## src/rtl/fifo_sync_param.sv

```systemverilog
// Single-clock FIFO with arbitrary depth, occupancy count, threshold flags,
// overflow/underflow pulses, synchronous flush and optional first-word-fall-through.

package fifo_sync_param_pkg;

    function automatic int log2_ceil(input int value);
        int r;
        r = 0;
        while ((1 << r) < value) begin
            r++;
        end
        return r;
    endfunction

endpackage

module fifo_sync_param
    import fifo_sync_param_pkg::*;
#(
    parameter int DATA_WIDTH = 32,
    parameter int MEM_DEPTH  = 8,
    parameter bit FWFT       = 1'b0,
    parameter int AFULL_TH   = 6,
    parameter int AEMPTY_TH  = 2,
    localparam int ADDR_WIDTH = log2_ceil(MEM_DEPTH),
    localparam int CNT_WIDTH  = log2_ceil(MEM_DEPTH + 1)
) (
    input  logic                  clk,
    input  logic                  rstn,
    input  logic                  clr,
    input  logic                  wr,
    input  logic [DATA_WIDTH-1:0] din,
    input  logic                  rd,
    output logic [DATA_WIDTH-1:0] dout,
    output logic                  dout_valid,
    output logic                  full,
    output logic                  empty,
    output logic                  almost_full,
    output logic                  almost_empty,
    output logic [CNT_WIDTH-1:0]  count,
    output logic                  overflow,
    output logic                  underflow
);

    logic [DATA_WIDTH-1:0] r_mem [MEM_DEPTH];
    logic [ADDR_WIDTH-1:0] r_wr_ptr;
    logic [ADDR_WIDTH-1:0] r_rd_ptr;
    logic [CNT_WIDTH-1:0]  r_count;
    logic                  r_overflow;
    logic                  r_underflow;

    logic w_full;
    logic w_empty;
    logic w_rd_acc;
    logic w_wr_acc;

    // Pointers wrap by explicit compare so non-power-of-two depths work.
    function automatic logic [ADDR_WIDTH-1:0] ptr_inc(input logic [ADDR_WIDTH-1:0] ptr);
        if (ptr == ADDR_WIDTH'(MEM_DEPTH - 1)) begin
            return '0;
        end
        return ptr + 1'b1;
    endfunction

    assign w_full   = (r_count == CNT_WIDTH'(MEM_DEPTH));
    assign w_empty  = (r_count == '0);
    assign w_rd_acc = rd & ~w_empty;
    assign w_wr_acc = wr & (~w_full | w_rd_acc);

    // NOTE: state registers use non-blocking assignments so every block samples pre-edge values.
    always_ff @(posedge clk or negedge rstn) begin
        if (!rstn) begin
            r_wr_ptr    <= '0;
            r_rd_ptr    <= '0;
            r_count     <= '0;
            r_overflow  <= 1'b0;
            r_underflow <= 1'b0;
        end else if (clr) begin
            r_wr_ptr    <= '0;
            r_rd_ptr    <= '0;
            r_count     <= '0;
            r_overflow  <= 1'b0;
            r_underflow <= 1'b0;
        end else begin
            if (w_wr_acc) begin
                r_wr_ptr <= ptr_inc(r_wr_ptr);
            end
            if (w_rd_acc) begin
                r_rd_ptr <= ptr_inc(r_rd_ptr);
            end
            case ({w_wr_acc, w_rd_acc})
                2'b10:   r_count <= r_count + 1'b1;
                2'b01:   r_count <= r_count - 1'b1;
                default: r_count <= r_count;
            endcase
            r_overflow  <= wr & ~w_wr_acc;
            r_underflow <= rd & ~w_rd_acc;
        end
    end

    // NOTE: the storage array has no reset so it maps onto plain RAM; stale words are never exposed as valid.
    always_ff @(posedge clk) begin
        if (w_wr_acc && !clr) begin
            r_mem[r_wr_ptr] <= din;
        end
    end

    generate
        if (FWFT) begin : g_fwft
            // Head word is presented continuously; rd acknowledges and pops it.
            assign dout       = r_mem[r_rd_ptr];
            assign dout_valid = ~w_empty;
        end else begin : g_std
            logic [DATA_WIDTH-1:0] r_dout;
            logic                  r_dout_valid;

            always_ff @(posedge clk or negedge rstn) begin
                if (!rstn) begin
                    r_dout       <= '0;
                    r_dout_valid <= 1'b0;
                end else if (clr) begin
                    r_dout_valid <= 1'b0;
                end else begin
                    r_dout_valid <= w_rd_acc;
                    if (w_rd_acc) begin
                        r_dout <= r_mem[r_rd_ptr];
                    end
                end
            end

            assign dout       = r_dout;
            assign dout_valid = r_dout_valid;
        end
    endgenerate

    assign full         = w_full;
    assign empty        = w_empty;
    assign almost_full  = (r_count >= CNT_WIDTH'(AFULL_TH));
    assign almost_empty = (r_count <= CNT_WIDTH'(AEMPTY_TH));
    assign count        = r_count;
    assign overflow     = r_overflow;
    assign underflow    = r_underflow;

endmodule

```

## config.mk

```make
export PLATFORM = asap7
export DESIGN_NAME = fifo_sync_param
export DESIGN_NICKNAME = d
export VERILOG_FILES = /design/src/rtl/fifo_sync_param.sv
export SDC_FILE = /design/constraint.sdc
export NUM_CORES = 1
export LEC_CHECK = 0
export ABC_AREA = 1
export BUFFER_PORTS_ARGS = -buffer_cell BUFx2_ASAP7_75t_R
export CELL_PAD_IN_SITES_DETAIL_PLACEMENT = 2
export CELL_PAD_IN_SITES_GLOBAL_PLACEMENT = 2
export CORE_MARGIN = 2.5
export CORE_UTILIZATION = 45
export CORNER = BC
export CTS_CLUSTER_SIZE = 25
export DETAILED_ROUTE_END_ITERATION = 16
export PLACE_DENSITY = 0.95
export SETUP_SLACK_MARGIN = 40.0
export SLEW_MARGIN = 20
export SYNTH_ARGS = -nofsm -noshare
export SYNTH_HDL_FRONTEND = slang
export SYNTH_SLANG_ARGS = --single-unit
```

## constraint.sdc

```tcl
# times in ps, capacitances in fF
create_clock -name clk -period 520 [get_ports clk]
set_input_delay 52 -clock clk [delete_from_list [all_inputs] [get_ports clk]]
set_output_delay 52 -clock clk [all_outputs]
set_load 0.5 [all_outputs]
```

## asap7_excerpts/config.mk

```make
# Excerpt of asap7/config.mk
# The design's config.mk overrides what is set with ?=.
export DONT_USE_CELLS          = *x1p*_ASAP7* *xp*_ASAP7*
export DONT_USE_CELLS          += SDF* ICG*
export IO_PLACER_H             ?= M4
export IO_PLACER_V             ?= M5
export PLACE_DENSITY ?= 0.60
export MIN_ROUTING_LAYER       ?= M2
export MIN_CLK_ROUTING_LAYER   ?= M4
export MAX_ROUTING_LAYER       ?= M7
```

## asap7_excerpts/tech.lef

```lef
# Excerpt of asap7/lef/asap7_tech_1x_201209.lef
LAYER M2
  TYPE ROUTING ;
  DIRECTION HORIZONTAL ;
  WIDTH 0.018 ;
  PITCH 0.045 0.036 ;
END M2
LAYER M3
  TYPE ROUTING ;
  DIRECTION VERTICAL ;
  PITCH 0.036 ;
  WIDTH 0.018 ;
END M3
LAYER M4
  TYPE ROUTING ;
  DIRECTION HORIZONTAL ;
  PITCH 0.048 ;
  WIDTH 0.024 ;
END M4
LAYER M5
  TYPE ROUTING ;
  DIRECTION VERTICAL ;
  PITCH 0.048 ;
  WIDTH 0.024 ;
END M5
LAYER M6
  TYPE ROUTING ;
  DIRECTION HORIZONTAL ;
  PITCH 0.064 ;
  WIDTH 0.032 ;
END M6
LAYER M7
  TYPE ROUTING ;
  DIRECTION VERTICAL ;
  PITCH 0.064 ;
  WIDTH 0.032 ;
  TYPE ROUTING ;
  DIRECTION VERTICAL ;
END M7
# Excerpt of asap7/lef/asap7sc7p5t_28_R_1x_220121a.lef
SITE asap7sc7p5t
  CLASS CORE ;
  SIZE 0.054 BY 0.270 ;
END asap7sc7p5t
```

## asap7_excerpts/setRC.tcl

```tcl
# Excerpt of asap7/setRC.tcl
# Resistance in kohm and capacitance in fF, per um of wire. Final timing uses extracted values instead.
set_layer_rc -layer M2 -resistance 4.62311E-02 -capacitance 1.84542E-01
set_layer_rc -layer M3 -resistance 3.63251E-02 -capacitance 1.53955E-01
set_layer_rc -layer M4 -resistance 2.03083E-02 -capacitance 1.89434E-01
set_layer_rc -layer M5 -resistance 1.93005E-02 -capacitance 1.71593E-01
set_layer_rc -layer M6 -resistance 1.18619E-02 -capacitance 1.76146E-01
set_layer_rc -layer M7 -resistance 1.25311E-02 -capacitance 1.47030E-01
set_wire_rc -signal -resistance 3.23151E-02 -capacitance 1.73323E-01
set_wire_rc -clock -resistance 5.13971E-02 -capacitance 1.44549E-01
```

## asap7_excerpts/cells.lib

```liberty
/* Excerpt of the cell library that the flow read, with its values unchanged. It holds, for a
   selection of cell families, the type with the most total area after synthesis (run 1). Some cells
   of the worst setup path after layout (run 1) are included. Some of that path's arcs have their
   delay table, with only the index points near the path's slews and loads. Units and nominal
   conditions, the same in each file, are given once. Everything else is left out. */
/* asap7/lib/NLDM/asap7sc7p5t_AO_RVT_FF_nldm_211120.lib.gz */
library (asap7sc7p5t_AO_RVT_FF_nldm_211120) {
  delay_model : table_lookup;
  capacitive_load_unit (1,ff);
  leakage_power_unit : "1pW";
  time_unit : "1ps";
  voltage_unit : "1V";
  nom_temperature : 0;
  nom_voltage : 0.77;
  operating_conditions (PVT_0P77V_0C) {
    process : 1;
    temperature : 0;
    voltage : 0.77;
  }
  cell (AO21x1_ASAP7_75t_R) {
    area : 0.08748;
    leakage_power () {
      value : 82.0151;
    }
    pin (Y) {
      direction : output;
      function : "(A1 * A2) + (B)";
    }
    pin (A1) {
      direction : input;
      capacitance : 0.620008;
    }
    pin (A2) {
      direction : input;
      capacitance : 0.634173;
    }
    pin (B) {
      direction : input;
      capacitance : 0.634463;
    }
  }
}
/* asap7/lib/NLDM/asap7sc7p5t_INVBUF_RVT_FF_nldm_220122.lib.gz */
library (asap7sc7p5t_INVBUF_RVT_FF_nldm_211120) {
  lu_table_template (delay_template_7x7_x1) {
    variable_1 : input_net_transition;
    variable_2 : total_output_net_capacitance;
  }
  cell (INVx3_ASAP7_75t_R) {
    area : 0.0729;
    pin (Y) {
      direction : output;
      function : "!A";
      timing () {
        related_pin : "A";
        timing_sense : negative_unate;
        timing_type : combinational;
        cell_fall (delay_template_7x7_x1) {
          index_1 ("20, 40, 80, 160");
          index_2 ("5.76, 11.52, 23.04, 46.08");
          values ( \
            "11.5694, 16.7122, 25.6521, 43.4184", \
            "14.8628, 21.7159, 32.1808, 49.7489", \
            "18.9832, 28.1473, 41.9186, 62.8259", \
            "23.78, 36.1412, 54.7289, 82.2742" \
          );
        }
      }
    }
    pin (A) {
      direction : input;
      capacitance : 1.95945;
    }
  }
}
/* asap7/lib/NLDM/asap7sc7p5t_OA_RVT_FF_nldm_211120.lib.gz */
library (asap7sc7p5t_OA_RVT_FF_nldm_211120) {
  cell (OA21x2_ASAP7_75t_R) {
    area : 0.10206;
    leakage_power () {
      value : 118.393;
    }
    pin (Y) {
      direction : output;
      function : "(A1 * B) + (A2 * B)";
    }
    pin (A1) {
      direction : input;
      capacitance : 0.618357;
    }
    pin (A2) {
      direction : input;
      capacitance : 0.64849;
    }
    pin (B) {
      direction : input;
      capacitance : 0.636321;
    }
  }
}
/* asap7/lib/NLDM/asap7sc7p5t_SIMPLE_RVT_FF_nldm_211120.lib.gz */
library (asap7sc7p5t_SIMPLE_RVT_FF_nldm_250407) {
  lu_table_template (delay_template_7x7) {
    variable_1 : input_net_transition;
    variable_2 : total_output_net_capacitance;
  }
  cell (AND2x4_ASAP7_75t_R) {
    area : 0.1458;
    pin (Y) {
      direction : output;
      function : "(A * B)";
      timing () {
        related_pin : "A";
        timing_sense : positive_unate;
        timing_type : combinational;
        cell_rise (delay_template_7x7) {
          index_1 ("10, 20");
          index_2 ("2.88, 5.76, 11.52");
          values ( \
            "15.1338, 17.6328, 21.9474", \
            "16.8354, 19.3491, 23.6948" \
          );
        }
      }
    }
    pin (A) {
      direction : input;
      capacitance : 1.12829;
    }
    pin (B) {
      direction : input;
      capacitance : 1.0873;
    }
  }
  cell (NAND2x2_ASAP7_75t_R) {
    area : 0.1458;
    pin (Y) {
      direction : output;
      function : "(!A) + (!B)";
      timing () {
        related_pin : "B";
        timing_sense : negative_unate;
        timing_type : combinational;
        cell_rise (delay_template_7x7) {
          index_1 ("20, 40, 80");
          index_2 ("23.04, 46.08, 92.16");
          values ( \
            "40.6147, 71.1516, 132.055", \
            "47.5638, 78.1597, 139.102", \
            "61.3501, 92.3147, 153.208" \
          );
        }
      }
    }
    pin (A) {
      direction : input;
      capacitance : 2.09909;
    }
    pin (B) {
      direction : input;
      capacitance : 2.22176;
    }
  }
  cell (NOR2x1_ASAP7_75t_R) {
    area : 0.08748;
    cell_leakage_power : 45.8729;
    leakage_power () {
      value : 45.8729;
    }
    pin (Y) {
      direction : output;
      function : "(!A * !B)";
      timing () {
        related_pin : "B";
        timing_sense : negative_unate;
        timing_type : combinational;
        cell_rise (delay_template_7x7) {
          index_1 ("20, 40, 80");
          index_2 ("0.72, 1.44");
          values ( \
            "9.11875, 11.9025", \
            "11.4874, 15.1058", \
            "14.5919, 19.3293" \
          );
        }
      }
    }
    pin (A) {
      direction : input;
      capacitance : 1.08944;
    }
    pin (B) {
      direction : input;
      capacitance : 1.10419;
    }
  }
}
/* asap7/lib/NLDM/asap7sc7p5t_SEQ_RVT_FF_nldm_220123.lib */
library (asap7sc7p5t_SEQ_RVT_FF_nldm_220123) {
  lu_table_template (delay_template_7x7) {
    variable_1 : input_net_transition;
    variable_2 : total_output_net_capacitance;
  }
  cell (DFFASRHQNx1_ASAP7_75t_R) {
    area : 0.37908;
    pin (QN) {
      direction : output;
      function : "IQN";
      timing () {
        related_pin : "CLK";
        timing_sense : non_unate;
        timing_type : rising_edge;
        cell_rise (delay_template_7x7) {
          index_1 ("10, 20");
          index_2 ("2.88, 5.76, 11.52");
          values ( \
            "47.8334, 57.5094, 74.0094", \
            "50.5411, 60.2201, 76.7139" \
          );
        }
      }
    }
    pin (CLK) {
      direction : input;
      capacitance : 0.503152;
    }
    pin (D) {
      direction : input;
      capacitance : 0.623429;
    }
    pin (RESETN) {
      direction : input;
      capacitance : 0.802909;
    }
    pin (SETN) {
      direction : input;
      capacitance : 1.16446;
    }
    ff (IQN,IQNN) {
      clear : "!SETN";
      clocked_on : "CLK";
      next_state : "!D";
      preset : "!RESETN";
    }
  }
  cell (DFFHQNx1_ASAP7_75t_R) {
    area : 0.2916;
    leakage_power () {
      value : 150.698;
    }
    pin (QN) {
      direction : output;
      function : "IQN";
    }
    pin (CLK) {
      direction : input;
      capacitance : 0.52201;
    }
    pin (D) {
      direction : input;
      capacitance : 0.62135;
    }
    ff (IQN,IQNN) {
      clocked_on : "CLK";
      next_state : "!D";
    }
  }
}
```

# Cells and area after synthesis (run 1), for the excerpt's cell types
# synth_cells_by_type
cell	count	area_um2
DFFHQNx1	256	74.650
NOR2x1	368	32.193
AO21x1	229	20.033
DFFASRHQNx1	45	17.059
OA21x2	128	13.064
NAND2x2	3	0.437
AND2x4	1	0.146
INVx3	2	0.146
types not in the excerpt (22)	968	92.131
all cells	2000	249.857

# Slew, load and delay along the final worst setup path (run 1)
# Loads are pin plus wire capacitance. Wire resistance can move a delay away from a plain table lookup.
# layout_launch
path_type	reg2reg
launch_clock_arrival_ps	66.3
# layout_arcs
cell	arc	edges	wire_delay_in_ps	input_transition_ps	load_fF	cell_delay_ps
DFFASRHQNx1	CLK to QN	rise to rise	0.0	13.2	5.57	57.5
INVx3	A to Y	rise to fall	0.3	43.8	6.45	15.9
NOR2x2	B to Y	fall to rise	0.3	21.1	2.37	11.1
AND2x4	A to Y	rise to rise	0.2	15.7	2.05	15.3
AOI21x1	A2 to Y	rise to fall	0.2	7.2	5.08	14.8
NAND2x2	B to Y	fall to rise	1.1	30.5	27.81	42.5
INVx3	A to Y	rise to fall	10.9	104.3	23.96	44.7
NAND2x2	B to Y	fall to rise	1.7	65.2	48.46	80.7
NOR2x1	B to Y	rise to fall	22.1	178.3	1.26	23.4
NOR2x1	B to Y	fall to rise	0.1	32.0	0.72	10.5
# layout_path_end
arrival_ps	419.9
required_time_ps	573.7
setup_slack_ps	153.8

==> impl_metrics.ini, run 1 <==
[synth]
ys_warn_count = 1
synth-seq-cells = 301
yosys.area_share.simple_pct = 29.3
yosys.cell_types.count = 30
synth_top_area_share_pct = 29.9
synthArstFlopShare_pct = 15.0
synth_compound_area_share_pct = 23.0
seq_area_frac_synth_pct = 36.7
synth_area_leaders = DFFHQNx1 30%, NOR2x1 13%, NOR3x1 8.4%
yosys.area.top_type = DFFHQNx1
ys.flop_type = DFFHQNx1
synth_area_um2 = 250
synth_fa_ha_area_share_pct = 0.0817
synth_comb_area_leader = simple AND/OR/NAND/NOR gates
syn_inst = 2000
synth-xor-area-share_pct = 0.0642
syn_area_per_cell_um2 = 0.125

[timing]
fin_crit_ps = 366
worstMarginPinSlew_ps = 244
max-slew-margin-rel_pct = 23.8
fin_setup_tns_ps = 0
hold_violations = 0
rsz0062_at_grt = false
finalSetupViolations = 0
fin_crit_sh_pct = 70.4
fin_worst_skew_ps = 5.97
timing.fmax_ghz = 2.73
final_max_slew_viol_count = 0

[global_route]
use_m2_pct = 22.0
grt_pass1_vias = 16852
overflow = 0
use_m4_pct = 1.91
grt_pass1_wl_um = 9850
busiest_layer = M2
grt_use_m3_pct = 20.1
grt_usage_pct = 9.40
grt_max_degree = 102

[clocking]
root_buffer = BUFx8
cts_tree = built
clkLatencyLatePin_ps = 67
clk_pin_slew_ps = 14
htreeDepth = 1
clockBufferDepth = 3
cts-resized-gates = 0
cts_sinks = 301
cts_inserted_buffers = 18

[outcome]
outcome = finished clean

[floorplanning]
chipHeight_um = 28.6
num_io_pins = 80
rows = 86
fp.coreArea_um2 = 545
initial_core_util_pct = 45.8
die_w_um = 28.6
die_area_um2 = 816

[worst_setup_path]
worstSetupPathType = register to register
crit_family = simple AND/OR/NAND/NOR gates
crit_fanout = 32
rrSetupSlack_ps = 154
crit_slowest_cell = NAND2x2
slowest_delay_ps = 81
worstPathArrival_ps = 420
crit_path_end_kind = register
rr_startpoint = count[0]
cp.required_ps = 574
reg2regPathDepth = 9
reg2reg_to = r_mem[4][13]
path_cells = INVx3 > NOR2x2 > AND2x4 > AOI21x1 > NAND2x2 > INVx3 > NAND2x2 > NOR2x1 > NOR2x1
critPathLaunchType = register
crit_buf_inv = 2

[power_and_ir_drop]
finalPower_mw = 3.57
power.leakage_nw = 143
peakVddDrop_mv = 3.62
p_per_area_mw_per_mm2 = 14000

[detailed_routing]
viasPerCell = 7.98
first_pass_iters = 4
num_vias = 17282
wl_per_cell_um = 3.02
wirelength_um = 6540
drc = 0
drtIter0Drc = 303
postRouteAntennaNets = 0

[flow_run]
maxCapViolations = 0

[worst_hold_path]
hold_path.class = input pin to register
hold_path.startpoint = wr
min_path_cells = 2
min_to = overflow

[final_layout]
layout-drive-gt1-share_pct = 14.6
n_antenna_cell = 0
nets = 2020
areaGrowthSynthToFinish_pct = 2.42

[place]
finalWeightedCongestion = 0.540
io_buffers = 79
place_hpwl_um = 3840
cell usage after synthesis (all sizes together), types with 3 or more instances:
| master | number |
|---|---|
| NOR2 | 371 |
| DFFHQN | 256 |
| AO21 | 229 |
| INV | 219 |
| BUF | 189 |
| AOI21 | 135 |
| NOR3 | 131 |
| OA21 | 128 |
| NAND2 | 111 |
| AND3 | 100 |
| OAI21 | 70 |
| DFFASRHQN | 45 |
| AND2 | 5 |
| OR3 | 3 |
flip-flops by register name, summed over array words and instances, names as in the netlist:
register	flops
r_wr_ptr	3
underflow	1
count	4
r_rd_ptr	3
r_mem	256
dout_valid	1
overflow	1
dout	32
area by class of cell:
type	instances	area, um2
Clock buffer	25	6.27
Tie cell	45	1.97
Sequential cell	301	91.7
Timing Repair Buffer	107	8.95
Inverter	219	9.80
Clock inverter	7	0.875
Fill cell	3395	290
Tap cell	172	5.02
Multi-Input combinational cell	1290	131
timing repair:
action | 4_1_cts | 5_1_grt
hold buffers | 1 | 0
setup buffers | 0 | 0
endpoints found under the hold margin | 1 | 0
through the flow:
stage	cells	utilization (%)	hold WS, ps	setup slack, ps	instance area (um2)
2_1_floorplan	2044	-	35.1	275	252
3_3_place_gp	2131	45.5	42.4	171	248
3_5_place_dp	2131	45.5	43.1	163	248
4_1_cts	2164	46.9	0.577	163	256
5_1_grt	2166	46.9	1.71	144	256
6_report	2166	46.9	4.89	154	256
worst max-delay path by stage:
stage	from	end	slack, ps	depth (start not counted)
4_1_cts	count[0]	r_mem[0][11]	163	10
6_report	count[0]	r_mem[4][13]	154	9
2_1_floorplan	count[3]	count[2]	275	10
3_5_place_dp	count[0]	r_mem[0][11]	163	10
5_1_grt	count[0]	r_mem[4][13]	144	9
3_3_place_gp	count[0]	r_mem[0][26]	171	10
logic make-up after synthesis:
| group | count (synthesis) |
|---|---|
| AO/OA/AOI/OAI | 565 |
| XOR/XNOR | 1 |
| adder cells (fa/ha/maj) | 1 |
| buffers and inverters | 408 |
| flip-flops | 301 |
| other | 1 |
| AND/OR/NAND/NOR | 723 |
routing by layer:
metal / wire length (um) / up-vias
M7: 0 / -
M6: 0 / 0
M5: 94 / 0
M4: 653 / 80
M3: 3270 / 911
M2: 2520 / 9967
M1: - / 6324
cells in the final DEF, fill, tap and decap left out, types with 3 or more instances in the layout:
cell type,instances
NOR2x1,366
DFFHQNx1,256
AO21x1,229
INVx1,209
AOI21x1,135
NOR3x1,131
OA21x2,128
NAND2x1,108
AND3x1,100
BUFx2,82
OAI21x1,70
DFFASRHQNx1,45
TIEHIx1,45
BUFx16f,16
BUFx3,15
BUFx6f,11
INVx3,7
INVx2,7
NOR2x2,5
AND2x2,4
BUFx4f,4
NAND2x2,3
OR3x1,3
BUFx8,3
report_power, final:
| part | internal [mW] | switching (mW) |
|---|---|---|
| Sequential | 1.28 | 0.123 |
| Combinational | 0.633 | 0.859 |
| Clock | 0.341 | 0.339 |
| Total | 2.25 | 1.32 |
No activity file was read; power rests on OpenSTA's default activity.
==> run 2: changes to the inputs <==
--- a/config.mk
+++ b/config.mk
@@ -10,11 +10,11 @@
 export CELL_PAD_IN_SITES_DETAIL_PLACEMENT = 2
 export CELL_PAD_IN_SITES_GLOBAL_PLACEMENT = 2
 export CORE_MARGIN = 2.5
-export CORE_UTILIZATION = 45
+export CORE_UTILIZATION = 41
 export CORNER = BC
 export CTS_CLUSTER_SIZE = 25
 export DETAILED_ROUTE_END_ITERATION = 16
-export PLACE_DENSITY = 0.95
+export PLACE_DENSITY = 0.91
 export SETUP_SLACK_MARGIN = 40.0
 export SLEW_MARGIN = 20
 export SYNTH_ARGS = -nofsm -noshare
==> constraint.sdc (replaced) <==
# times in ps, capacitances in fF
create_clock -name clk -period 370 [get_ports clk]
set_input_delay 37 -clock clk [delete_from_list [all_inputs] [get_ports clk]]
set_output_delay 37 -clock clk [all_outputs]
set_load 0.5 [all_outputs]
==> run 2 against run 1 <==
Against the previous run:
- sequential share of layout area decreased by 0.64 points
- largest cell class unchanged
- register-to-register slack got worse by 84 ps
- sequential power increased by 41%
- critical path depth increased by 1
- global-route usage decreased by 0.75 points
- critical path type unchanged
- via count increased by 1.5%
- worst hold slack got worse by 3.0 ps
- highest routed layer unchanged
- fmax increased by 22%
- cell area increased by 1.8%
- clock power increased by 41%
==> impl_metrics.ini, run 2 (synthesized netlist as in run 1, its figures left out) <==
[power_and_ir_drop]
power.leakage_nw = 148
finalPower_mw = 5.04
p_per_area_mw_per_mm2 = 19300
peakVddDrop_mv = 5.75

[global_route]
overflow = 0
grt_pass1_vias = 16951
grt_usage_pct = 8.65
grt_pass1_wl_um = 9850
grt_max_degree = 101

[final_layout]
areaGrowthSynthToFinish_pct = 4.27
largest_register_ffs = 256
layout-drive-gt1-share_pct = 16.9
layout_common_cells = 366 x NOR2x1, 256 x DFFHQNx1, 229 x AO21x1
nets = 2075
top_register = r_mem
layout_commonest_cell = NOR2x1
final_util_pct = 43.5
n_antenna_cell = 0

[timing]
timing.fmax_ghz = 3.33
worstMarginPinSlew_ps = 217
fin_crit_ps = 300
layout_setup_ws_ps = 69.7
max-slew-margin-rel_pct = 32.1
final_max_slew_viol_count = 0
hold_ws_ps = 1.92
hold_violations = 0
fin_crit_sh_pct = 81.2
finalSetupViolations = 0
fin_worst_skew_ps = 7.53
fin_setup_tns_ps = 0
rsz0062_at_grt = false

[detailed_routing]
wl_m3_um = 3280
first_pass_iters = 4
wirelength_um = 6580
routed-wl-m4_um = 593
postRouteAntennaNets = 0
num_vias = 17545
drc = 0
wl_per_cell_um = 2.95
drtIter0Drc = 190
drt-m2-wl_um = 2640
viasPerCell = 7.88

[clocking]
cts_sinks = 301
clk_pin_slew_ps = 15
cts_inserted_buffers = 17
root_buffer = BUFx8
cts_tree = built
clockBufferDepth = 3
clkLatencyLatePin_ps = 68
cts-resized-gates = 0
htreeDepth = 1

[worst_setup_path]
rr_startpoint = count[0]
crit_buf_inv = 3
crit_slowest_cell = DFFASRHQNx1
slowest_delay_ps = 59
worstSetupPathType = register to register
crit_path_end_kind = register
cp.required_ps = 424
path_cells = INVx3 > NOR2x2 > AND2x4 > AOI21x1 > NAND2x2 > INVx3 > NAND2x1 > BUFx3 > NOR2x1 > NOR2x1
reg2regPathDepth = 10
crit_fanout = 32
worstPathArrival_ps = 354
reg2reg_to = r_mem[0][14]
rrSetupSlack_ps = 70
crit_family = buffers and inverters
critPathLaunchType = register

[place]
place_ws_ps = 75.1
place_hpwl_um = 4100
finalWeightedCongestion = 0.539
io_buffers = 79

[floorplanning]
num_io_pins = 80
rows = 90
fp.coreArea_um2 = 598
die_area_um2 = 881
initial_core_util_pct = 41.8
chipHeight_um = 29.7
die_w_um = 29.7

[flow_run]
maxCapViolations = 0

[worst_hold_path]
hold_path.class = input pin to asynchronous set/reset pin

[outcome]
outcome = finished clean
-- run 2: cell count changes in the layout (fill, tap and decap cells not counted), sizes merged --
cell	previous run	this run
BUF	132	188
CKINVDC	1	0
INV	225	223
-- run 2: report_power, final --
part	leakage, nW	total (mW)	internal, mW	switching (mW)
registers	42.5	1.97	1.79	0.176
clock network	6.66	0.959	0.495	0.463
logic	98.4	2.11	0.902	1.21
total	148	5.04	3.19	1.85
-- run 2: worst max-delay path by stage --
stage,from,cells past startpoint,slack (ps),end
CTS,count[0],10,72,r_mem[4][12]
global placement,count[0],10,84,r_mem[4][13]
floorplan,count[3],10,125,count[2]
global route,count[0],10,57,r_mem[0][14]
finish,count[0],10,70,r_mem[0][14]
detailed placement,count[0],10,75,r_mem[4][12]
-- run 2: layer usage --
metal	vias up	GRT usage [%]	part of all wire, %
M7	-	0	0
M6	0	0	0
M5	0	0.872	1.1
M4	70	1.65	9.0
M3	850	18.5	50
M2	10193	20.5	40
M1	6432	-	-
-- run 2: what timing repair did --
item | CTS | global route
hold buffers | 37 | 0
endpoints found under the hold margin | 166 | 0
setup buffers | 0 | 0
-- run 2: metrics by stage --
stage	instances	area, um2
6_report	2227	261
5_1_grt	2227	261
4_1_cts	2227	261
3_5_place_dp	2161	251
3_3_place_gp	2161	251
2_1_floorplan	2044	252
-- run 2: worst register-to-register path: cells and delay by family (launching register included) --
kind / cells / stage delay, ps
AND/OR/NAND/NOR: 6 / 117
flip-flops: 1 / 59
AO/OA/AOI/OAI: 1 / 15
buffers and inverters: 3 / 97
-- run 2: area by class of cell --
class	count	area [um2]
clock buffer	25	6.50
clock inverter	4	0.379
fill	3684	338
inverter	219	9.80
multi-input combinational	1290	131
sequential	301	91.7
tap	180	5.25
tie	45	1.97
timing repair buffer	163	13.6
